$ cat src/rtl/controle_sequenciador.sv
// Multi-cycle control sequencer for the 9-bit datapath: it fetches from the
// program memory, holds a private IR and drives the bus and register enables for each step.
module controle_sequenciador #(
    parameter int ADDR_W = 5
) (
    input  logic              Clock,
    input  logic              Resetn,
    input  logic              Run,
    input  logic [8:0]        DIN,
    output logic [ADDR_W-1:0] ADDR,
    output logic [1:0]        Tstep,
    output logic              Busy,
    output logic              IRin,
    output logic              DINout,
    output logic              Ain,
    output logic              Gin,
    output logic              Gout,
    output logic              AddSub,
    output logic              Done,
    output logic [7:0]        Rin,
    output logic [7:0]        Rout
);

    typedef enum logic [2:0] {
        S_IDLE,
        S_T0,
        S_T1,
        S_T2,
        S_T3
    } state_t;

    localparam logic [2:0] OP_MV  = 3'b000;
    localparam logic [2:0] OP_MVI = 3'b001;
    localparam logic [2:0] OP_ADD = 3'b010;
    localparam logic [2:0] OP_SUB = 3'b011;

    state_t            state_q, state_d;
    logic [8:0]        ir_q, ir_d;
    logic [ADDR_W-1:0] addr_q, addr_d;

    logic [2:0] opcode;
    logic [7:0] rx_dec;
    logic [7:0] ry_dec;

    assign opcode = ir_q[8:6];

    // One-hot decodes of the destination and source fields
    generate
        for (genvar gi = 0; gi < 8; gi++) begin : g_dec
            assign rx_dec[gi] = (ir_q[5:3] == 3'(gi));
            assign ry_dec[gi] = (ir_q[2:0] == 3'(gi));
        end
    endgenerate

    always_ff @(posedge Clock or negedge Resetn) begin
        if (!Resetn) begin
            state_q <= S_IDLE;
            ir_q    <= 9'd0;
            addr_q  <= '0;
        end else begin
            state_q <= state_d;
            ir_q    <= ir_d;
            addr_q  <= addr_d;
        end
    end

    always_comb begin
        state_d = state_q;
        ir_d    = ir_q;
        addr_d  = addr_q;
        IRin    = 1'b0;
        DINout  = 1'b0;
        Ain     = 1'b0;
        Gin     = 1'b0;
        Gout    = 1'b0;
        AddSub  = 1'b0;
        Done    = 1'b0;
        Rin     = 8'd0;
        Rout    = 8'd0;

        case (state_q)
            S_IDLE: begin
                if (Run) state_d = S_T0;
            end
            S_T0: begin
                IRin    = 1'b1;
                DINout  = 1'b1;
                ir_d    = DIN;
                addr_d  = addr_q + 1'b1;
                state_d = S_T1;
            end
            S_T1: begin
                case (opcode)
                    OP_MV: begin
                        Rout = ry_dec;
                        Rin  = rx_dec;
                        Done = 1'b1;
                    end
                    OP_MVI: begin
                        // DIN now holds the immediate word; step past it
                        DINout = 1'b1;
                        Rin    = rx_dec;
                        Done   = 1'b1;
                        addr_d = addr_q + 1'b1;
                    end
                    OP_ADD, OP_SUB: begin
                        Rout    = rx_dec;
                        Ain     = 1'b1;
                        state_d = S_T2;
                    end
                    default: Done = 1'b1;
                endcase
            end
            S_T2: begin
                Rout    = ry_dec;
                Gin     = 1'b1;
                AddSub  = opcode[0];
                state_d = S_T3;
            end
            S_T3: begin
                Gout = 1'b1;
                Rin  = rx_dec;
                Done = 1'b1;
            end
            default: state_d = S_IDLE;
        endcase

        // Run is only looked at when an instruction completes
        if (Done) state_d = Run ? S_T0 : S_IDLE;
    end

    always_comb begin
        case (state_q)
            S_T1:    Tstep = 2'b01;
            S_T2:    Tstep = 2'b10;
            S_T3:    Tstep = 2'b11;
            default: Tstep = 2'b00;
        endcase
    end

    assign Busy = (state_q != S_IDLE);
    assign ADDR = addr_q;

endmodule
$ cat config.mk
export PLATFORM = ihp-sg13g2
export DESIGN_NAME = controle_sequenciador
export DESIGN_NICKNAME = d
export VERILOG_FILES = /design/src/rtl/controle_sequenciador.sv
export SDC_FILE = /design/constraint.sdc
export NUM_CORES = 1
export LEC_CHECK = 0
export BUFFER_PORTS_ARGS = -buffer_cell sg13g2_buf_4
export CORE_AREA = 18 18 87 90
export CTS_CLUSTER_DIAMETER = 40
export DETAILED_ROUTE_END_ITERATION = 16
export DIE_AREA = 0 0 105 108
export GPL_ROUTABILITY_DRIVEN = 0
export PLACE_DENSITY = 0.65
export SETUP_SLACK_MARGIN = 0.3
export SLEW_MARGIN = 5
export SYNTH_ARGS = -nofsm -noshare
export SYNTH_HDL_FRONTEND = slang
export SYNTH_SLANG_ARGS = --single-unit
$ cat constraint.sdc
create_clock -name Clock -period 1.5 [get_ports Clock]
set_input_delay 0.15 -clock Clock [delete_from_list [all_inputs] [get_ports Clock]]
set_output_delay 0.15 -clock Clock [all_outputs]
set_load 0.01 [all_outputs]
Word-level counts from Yosys, hierarchy flattened
Cells that the tools add are included.

cells by class
  $add $sub $neg = 1
  equal/unequal tests = 25
  reduce and logical (&&, ||, !) cells = 10
  multiplexer cells = 22

operators with widths
  operator                                                          number
  8-bit one-hot mux with 2 select lines                             3
  3-bit == test (second input constant)                             9
  3-bit by 2-bit == test with 1-bit output (second input constant)  8
  3-bit one-hot mux with 5 select lines                             1
  3-bit by 1-bit == test with 1-bit output (second input constant)  4
  3-bit zero test                                                   4
  5-bit one-hot mux with 2 select lines                             1
  1-bit two-way mux                                                 9
  3-bit two-way mux                                                 3
  8-bit two-way mux                                                 1
  2-bit one-hot mux with 3 select lines                             1
  5-bit by 1-bit adder with 5-bit output (second input constant)    1
  5-bit two-way mux                                                 1
  2-bit != test (second input constant)                             2
  1-bit one-hot mux with 2 select lines                             2
  2-bit OR reduction                                                2
  3-bit by 2-bit != test with 1-bit output (second input constant)  1
  3-bit != test (second input constant)                             1
  3-bit AND reduction                                               1
  3-bit nonzero test                                                1
  2-bit AND reduction                                               1
  2-bit nonzero test                                                1

word-level totals
  output and inout bits = 31
  input port bits = 12
  flip-flop bits (word level) = 17
  word-level logic and storage cells = 61

Logic depth before layout (Yosys ltp)
Gate-level depths: netlist of run 1.

  depth in word-level cells = 6
  mapped depth = 5
  depth with buffers taken out = 4

Least setup slack after synthesis of run 1
Ideal clock, no wire load.

  path type = register to output
  start = reg state_q[2]
  end = out Rin[0]
  path slack = 0.528 ns
  buffers on the path = 0
  data required time = 1.350 ns
  arrival time = 0.822 ns
  cell stages (with the launch flop) = 5
  cells stage by stage = dfrbpq_1 nand2b_2 o21ai_1 and3_2 nor2b_1

on the way
  word-level cells in the longest chain between the ends = 2
  elaborated cells between the ends (all ways) = 3
  classes of those cells = 2 x eq/ne; 1 x mux

RTL lines
  item                                                                              RTL line  text
  start, declared                                                                   37        state_t state_q, state_d;
  start signal, assigned                                                            61        state_q <= state_d;
  3-bit == test / 3-bit by 2-bit == test with 1-bit output (equally long branches)  81        case (state_q)
  8-bit one-hot mux with 2 select lines *                                           81
  end, declared                                                                     20        output logic [7:0] Rin,

Every way passes the cells marked *; elsewhere a longest branch is shown, timed or not.

Worst setup path in the final report of run 1
  start = reg state_q[2]
  end = out Rin[2]

The elaborated chain is that of the path after synthesis.

==> results.yml, run 1 <==
global_routing:
  grt_first_pass_wirelength_microns: 6790
  grt_overflow: 0
  antenna_found_initial: 0
  grt_use_total_pct: 5.50
  grt_pass1_vias: 1018
  grt_max_degree: 9
die:
  pin_count: 43
  start_util_pct: 39.0
  die_w_microns: 105
  taps: 0
  die_h_microns: 108
  die_area_sq_um: 11300
  coreArea_sq_um: 4670
  row_count: 18
run_status:
  outcome: "complete, no violations"
logic_synthesis:
  synth_area_leader_cell: "dfrbpq_1"
  synthMuxAreaShare_pct: 8.96
  yosysMostFrequentCell: "dfrbpq_1"
  netlist.area_leader.share_pct: 45.7
  synth_compound_area_share_pct: 9.96
  yosysWarnings: 1
  avgSynthCellArea_sq_um: 16.1
  synth_area_sq_um: 1820
  yosys-top-cells-count: "dfrbpq_1, o21ai_1, mux2_1, nor2_1"
  synth_comb_area_leader: "simple AND/OR/NAND/NOR gates"
  synth.distinct_cells: 25
  ys_ff_latch: 17
  synthCells: 113
  postSynthNetCount: 125
  synthFlopType: "dfrbpq_1"
  synth.area.top_cells: "dfrbpq_1, mux2_1, o21ai_1, a21oi_1, nor2_1"
  yosys.area_share.xor_xnor_pct: 3.19
  seq_area_frac_synth_pct: 45.7
  synth-simple-area-share_pct: 28.5
final_layout:
  finalNetCount: 201
  n_antenna_cell: 0
  fillers: 276
  fin_util_pct: 60.0
  syn_to_final_growth_pct: 53.9
  post_route_cells_drive_above_1_share_pct: 42.6
clock_network:
  cts_made_buffers: 5
  cts.path.max_buffers: 2
  cts-htree-levels: 2
  path_clk_slew_ns: 0.06
  tritoncts: "built"
  cts_num_sinks: 17
  cts_root_buffer: "buf_2"
  clk_latency_ns: 0.19
critical_path:
  crit_fanout: 8
  cp_data_arrival_time_ns: 1.08
  crit_type: "reg2out"
  critPathRequiredTime_ns: 1.35
  end_kind: "primary output"
  crit_path_start_kind: "register"
power:
  p_leak_nw: 137
  power_density_nw_per_um2: 844
  irDropWorstVdd_mv: 5.41
timing:
  hold_viol: 0
  drv_fanout: 0
  fin_worst_skew_ns: 0.0118
  relSlewSlack_pct: 89.8
  worst_pin_slew_ns: 0.255
  fin_crit_sh_pct: 81.7
  rsz0062_at_grt: "yes"
  max_freq_ghz: 0.816
  worst_slack_ns: 0.274
  slew_viol_final: 0
  fin_crit_ns: 1.23
  setup_violations: 0
  tns_ns: 0
routing:
  firstDrtPassIters: 4
  num_vias: 1031
  vias_per_cell: 5.43
  routedWlPerCell_microns: 24.1
  wl_metal2_microns: 2830
  metal3_length_microns: 1670
  detail-route-antenna-nets: 0
  wirelength_microns: 4580
  wl_metal4_microns: 84
  first_iter_violations: 68
  drc: 0
flow_run:
  cap_violations: 0
place:
  place_hpwl_microns: 3460
  pre_cts_ws_ns: 0.330
  port_buffers: 42
worst_hold_path:
  hp-class: "in2reg"
state kept, by name, summed over array words and instances, names as in the netlist:
signal,flops
ir_q,9
ADDR,5
state_q,3
area by class of cell:
type	instances	area, sq um	share of cell area [%]
inverter	6	34.5	1.23
clock inverter	3	16.3	0.583
clock buffer	5	45.4	1.62
timing repair buffer	71	875	31.2
multi-input combinational	88	991	35.3
sequential	17	842	30.0
what timing repair did:
action | CTS | global route
hold buffers | 0 | 0
endpoints found under the setup margin | 18 | 22
setup buffers | 8 | 15
gates resized for setup | 18 | 11
pin swaps | 8 | 15
where the power goes:
| group | internal [mW] | total [mW] | switching, mW |
|---|---|---|---|
| Sequential | 0.920 | 1.07 | 0.152 |
| Combinational | 0.628 | 1.11 | 0.485 |
| Clock | 0.0723 | 0.181 | 0.108 |
| Total | 1.62 | 2.37 | 0.746 |
cell usage in the layout, fill, tap and decap left out:
master    count
nand3_1       4
nor4_2        1
and2_1        4
o21ai_1      12
nor2_2        2
inv_2         1
buf_4        42
dfrbpq_2      5
nor2b_1       1
xor2_1        2
buf_2         8
buf_8         3
inv_1         8
a21oi_1       4
mux2_1        9
a21oi_2       4
nand2_2       3
dfrbpq_1     12
nor3_2        3
or2_1         3
buf_1        23
nand4_1       2
or3_1         3
xnor2_1       2
and3_2        2
nand2b_1      6
nor2_1        7
nand2b_2      1
nand2_1       7
nor2b_2       6
through the flow:
| step | total power, mW | area [sq um] | hold slack, ns | cells |
|---|---|---|---|---|
| finish | 2.37 | 2800 | 0.107 | 190 |
| global route | 2.51 | 2800 | 0.108 | 190 |
| CTS | 2.24 | 2640 | 0.0991 | 175 |
| detailed placement | 1.94 | 2440 | 0.280 | 159 |
| global placement | 1.93 | 2440 | 0.279 | 159 |
| floorplan | 1.57 | 1820 | 0.244 | 113 |
path summary, 6_finish.rpt:
kind	end	cells past startpoint	startpoint	slack, ns
worst max-delay path	Rin[2]	6	state_q[2]	0.27
worst min-delay path	state_q[0]	3	Run	0.11
worst max register to register	ADDR[3]	7	ir_q[7]	0.41
worst min register to register	ADDR[4]	1	ADDR[4]	0.29
max in group asynchronous	ADDR[2]	2	Resetn	1.05
min in group asynchronous	ir_q[6]	1	Resetn	0.13
metal layers:
layer	part of all wire (%)	vias to the layer above	global-route usage (%)
Metal3	36	21	7.46
Metal2	62	459	15.3
Metal1	-	551	-
Metal5	0	-	0
Metal4	1.8	0	0.123
critical path, cell delays in order, from the launching register on:
cell	delay (ns)
dfrbpq_1	0.20
buf_4	0.12
nand2b_1	0.08
o21ai_1	0.07
and3_2	0.19
nor2b_2	0.13
buf_8	0.10
kinds of logic (layout without fill, tap and decap cells):
family,after synthesis,in the layout
AOI/OAI and AO/OA,20,20
xor gates and xnor gates,4,4
buffers and inverters,8,85
DFF,17,17
muxes,9,9
and+or+nand+nor,55,55
Note: power is estimated with default switching activity, not from simulation.
==> run 2: changes to the inputs <==
- PLACE_DENSITY: 0.65 -> 0.68
- clock period: 1.5 -> 1.1 ns (I/O delays scaled with it)
==> results.yml, run 2 (same netlist as run 1, synthesis figures left out) <==
timing:
  hold_viol: 0
  fin_worst_skew_ns: 0.00584
  drv_fanout: 0
  max_freq_ghz: 0.859
  fin_crit_ns: 1.16
  setup_violations: 17
  tns_ns: -0.562
  rsz0062_at_grt: "yes"
  worst_slack_ns: -0.0640
  worst_pin_slew_ns: 0.216
  slew_viol_final: 0
  worst_hold_slack_ns: 0.0793
  relSlewSlack_pct: 91.4
  fin_crit_sh_pct: 106
run_status:
  outcome: "finished with violations"
  violations: "setup timing"
power:
  clock_power_share_pct: 6.8
  p_int_mw: 2.31
  p_seq_share_pct: 43.4
  comb_power_share_pct: 49.8
  irDropWorstVdd_mv: 9.77
  switching_power_mw: 1.04
  p_sw_share_pct: 31.1
  power_density_nw_per_um2: 1150
  p_leak_nw: 138
final_layout:
  fillers: 233
  most-common-layout-cells: "buf_4, buf_1, buf_2"
  n_antenna_cell: 0
  syn_to_final_growth_pct: 60.0
  post_route_cells_drive_above_1_share_pct: 49.5
  final_common_cell: "buf_4"
  largest_register_ffs: 9
  finalNetCount: 201
  top_register: "ir_q"
  fin_util_pct: 62.4
global_routing:
  antenna_found_initial: 0
  grt_first_pass_wirelength_microns: 7110
  grt_use_total_pct: 5.72
  grt_max_degree: 9
  grt_overflow: 0
  grt_pass1_vias: 1091
critical_path:
  rrSetupSlack_ns: 0.03
  crit_type: "reg2out"
  crit_fanout: 4
  critPathRequiredTime_ns: 0.99
  end_kind: "primary output"
  crit_path_start_kind: "register"
  cp_data_arrival_time_ns: 1.05
routing:
  first_iter_violations: 87
  detail-route-antenna-nets: 0
  vias_per_cell: 5.65
  routedWlPerCell_microns: 24.0
  drc: 0
  firstDrtPassIters: 4
  wirelength_microns: 4560
  num_vias: 1074
place:
  port_buffers: 42
  place_hpwl_microns: 3450
clock_network:
  cts_made_buffers: 5
  cts-htree-levels: 2
  cts_root_buffer: "buf_2"
  cts.path.max_buffers: 2
  cts_num_sinks: 17
  tritoncts: "built"
  clk_latency_ns: 0.18
  path_clk_slew_ns: 0.05
die:
  die_w_microns: 105
  start_util_pct: 39.0
  die_area_sq_um: 11300
  coreArea_sq_um: 4670
  die_h_microns: 108
  taps: 0
  row_count: 18
  pin_count: 43
flow_run:
  cap_violations: 0
worst_hold_path:
  hp-class: "in2reg"
-- run 2: critical path, cell delays in order (launching register included) --
cell      delay (ns)
dfrbpq_2        0.20
or2_1           0.12
o21ai_1         0.14
and3_2          0.20
nor2b_2         0.11
buf_4           0.11
-- run 2: path summary, 6_finish.rpt --
| kind | start | end | depth (start not counted) |
|---|---|---|---|
| hold / removal | Run | state_q[0] | 3 |
| setup / recovery | ir_q[8] | Rin[2] | 5 |
| min in group asynchronous | Resetn | state_q[1] | 1 |
| max in group asynchronous | Resetn | ir_q[5] | 2 |
| hold reg to reg | ADDR[4] | ADDR[4] | 1 |
| setup reg to reg | ir_q[8] | ADDR[3] | 7 |
-- run 2: cell type report --
class | count | area (sq um) | area share, %
clock buffer | 5 | 45.4 | 1.56
clock inverter | 3 | 16.3 | 0.560
inverter | 6 | 36.3 | 1.25
multi-input combinational | 88 | 1020 | 34.9
sequential | 17 | 842 | 28.9
timing repair buffer | 71 | 956 | 32.8
-- run 2: timing repair --
item / CTS / global route
setup buffers: 15 / 4
hold buffers: 0 / 0
endpoints found under the setup margin: 41 / 40
resized for setup: 27 / 16
pin swaps: 14 / 15
-- run 2: power groups by stage --
stage / combinational [mW] / clock (mW) / sequential (mW)
3_5_place_dp: 1.25 / 0 / 1.46
5_1_grt: 1.80 / 0.263 / 1.48
2_1_floorplan: 0.752 / 0 / 1.42
6_report: 1.67 / 0.229 / 1.45
4_1_cts: 1.50 / 0.233 / 1.45
3_3_place_gp: 1.23 / 0 / 1.44
-- run 2: per-stage QoR --
step / cells / setup slack (ns) / total power, mW / cell area [sq um]
2_1_floorplan: 113 / 0.219 / 2.17 / 1850
3_3_place_gp: 163 / 0.115 / 2.67 / 2500
3_5_place_dp: 163 / 0.0903 / 2.71 / 2500
4_1_cts: 186 / -0.0562 / 3.18 / 2800
5_1_grt: 190 / -0.152 / 3.55 / 2910
6_report: 190 / -0.0640 / 3.35 / 2910
-- run 2: per-layer routing --
layer / track usage [%] / wire length [microns]
Metal3: 8.46 / 1830
Metal4: 0 / 94
Metal5: 0 / 3
Metal2: 15.1 / 2630
==> run 3: changes to the inputs <==
- ABC_AREA: unset -> 1
- CORE_AREA: 18 18 87 90 -> 18 18 88 91
- DIE_AREA: 0 0 105 108 -> 0 0 106 109
- PLACE_DENSITY: 0.68 -> 0.67
==> results.yml, run 3 <==
routing:
  wirelength_microns: 5670
  first_iter_violations: 116
  vias_per_cell: 5.58
  drc: 0
  detail-route-antenna-nets: 0
  routedWlPerCell_microns: 24.3
  num_vias: 1300
  firstDrtPassIters: 4
place:
  port_buffers: 42
  place_hpwl_microns: 3660
  placed_cells: 183
logic_synthesis:
  synth_area_sq_um: 1860
  yosysMostFrequentCell: "nand2_1"
  synthFlopType: "dfrbpq_1"
  seq_area_frac_synth_pct: 44.9
  netlist.area_leader.share_pct: 44.9
  synth_area_leader_cell: "dfrbpq_1"
  postSynthNetCount: 145
  yosysWarnings: 1
  synth.area.top_cells: "dfrbpq_1, nand2_1, o21ai_1, inv_1, nand4_1"
  avgSynthCellArea_sq_um: 14.0
  ys_ff_latch: 17
  synthCells: 133
  yosys-top-cells-count: "nand2_1, dfrbpq_1, inv_1, o21ai_1"
  synth.distinct_cells: 20
die:
  row_count: 19
  start_util_pct: 37.1
  taps: 0
  die_h_microns: 109
  die_w_microns: 106
  die_area_sq_um: 11600
  pin_count: 43
  coreArea_sq_um: 5000
critical_path:
  r2r_start: "state_q[2]"
  crit_type: "reg2out"
  rrSetupSlack_ns: -0.05
  r2r-end: "ADDR[0]"
  crit_fanout: 5
  crit_path_start_kind: "register"
  cp_data_arrival_time_ns: 1.07
  critPathRequiredTime_ns: 0.99
  rr_worst_depth: 8
  end_kind: "primary output"
final_layout:
  most-common-layout-cells: "buf_4, nand2_2, buf_1"
  top_register: "ir_q"
  regArea_sq_um: 838
  multi_input_area_sq_um: 1040
  finalNetCount: 244
  fillers: 212
  final_common_cell: "buf_4"
  instances_no_fill: 233
  syn_to_final_growth_pct: 85.7
  largest_register_ffs: 9
  post_route_cells_drive_above_1_share_pct: 52.8
  n_antenna_cell: 0
  fin_util_pct: 69.0
global_routing:
  grt_max_degree: 9
  grt_pass1_vias: 1190
  metal4_usage_pct: 0
  grt_use_total_pct: 6.45
  use_metal3_pct: 8.39
  top_usage_layer: "Metal2"
  antenna_found_initial: 0
  grtUsagemetal2_pct: 18.5
  grt_first_pass_wirelength_microns: 8090
  grt_overflow: 0
timing:
  fin_crit_sh_pct: 108
  worst_slack_ns: -0.0844
  drv_fanout: 0
  fin_worst_skew_ns: 0.00610
  worst_pin_slew_ns: 0.218
  setup_violations: 23
  rsz0062_at_grt: "yes"
  slew_viol_final: 0
  fin_crit_ns: 1.18
  relSlewSlack_pct: 91.3
  max_freq_ghz: 0.844
  worst_hold_slack_ns: 0.0767
  hold_viol: 0
worst_hold_path:
  hold_path_startpoint: "DIN[3]"
  hold_depth: 3
  min_to: "ir_q[3]"
  hp-class: "in2reg"
run_status:
  outcome: "finished with violations"
  violations: "setup timing"
power:
  p_total_mw: 4.29
  p_leak_nw: 140
  irDropWorstVdd_mv: 13.1
  power_density_nw_per_um2: 1250
clock_network:
  cts_made_buffers: 5
  tritoncts: "built"
  cts_root_buffer: "buf_4"
  path_clk_slew_ns: 0.04
  clk_latency_ns: 0.19
  cts_num_sinks: 17
  cts-htree-levels: 2
  cts.path.max_buffers: 2
flow_run:
  cap_violations: 0
## run 3: report_power, final
part | total, mW | switching [mW] | internal [mW]
clock | 0.333 | 0.158 | 0.175
combinational | 2.51 | 1.06 | 1.45
sequential | 1.45 | 0.202 | 1.25
total | 4.29 | 1.42 | 2.87
## run 3: logic make-up after synthesis
group	share of synthesized area (%)
buffers and inverters	7.43
AO/OA/AOI/OAI	8.60
multiplexers	1.08
AND/OR/NAND/NOR	34.1
XOR/XNOR	3.91
flip-flops	44.9
## run 3: what timing repair did
item,CTS,global route
hold buffers,0,0
setup buffers,21,21
pin swaps,10,12
endpoints found under the setup margin,42,42
resized for setup,56,32
## run 3: layout make-up
cell class | count | share of cell area (%)
sequential | 17 | 24.3
timing repair buffer | 93 | 39.3
clock buffer | 5 | 2.11
clock inverter | 3 | 0.474
multi-input combinational | 96 | 30.1
inverter | 19 | 3.74
## run 3: metrics by stage
step	setup WS, ns	setup TNS (ns)	instance area, sq um
global placement	0.119	0	2520
floorplan	0.214	0	1860
finish	-0.0844	-0.786	3450
CTS	-0.0141	-0.0144	3070
global route	-0.181	-3.07	3450
detailed placement	0.0757	0	2520
## run 3: how the worst max path moves through the flow
stage	slack (ns)	from	endpoint	cells past startpoint
finish	-0.08	ir_q[4]	Rin[2]	4
global route	-0.18	ir_q[4]	Rin[2]	4
global placement	0.12	state_q[1]	Rout[7]	8
detailed placement	0.08	state_q[1]	Rout[3]	8
CTS	-0.01	state_q[1]	Rin[3]	6
floorplan	0.21	state_q[0]	ADDR[0]	5
## run 3: per-layer routing
metal	wire, microns	up-vias
Metal4	393	0
Metal3	1950	71
Metal5	0	-
Metal2	3330	575
Metal1	-	654
## run 3: critical path, cell delays in order (launching register included)
cell and delay (ns):
dfrbpq_1 0.24, inv_1 0.15, nor3_1 0.21, nor2b_1 0.17, buf_4 0.12
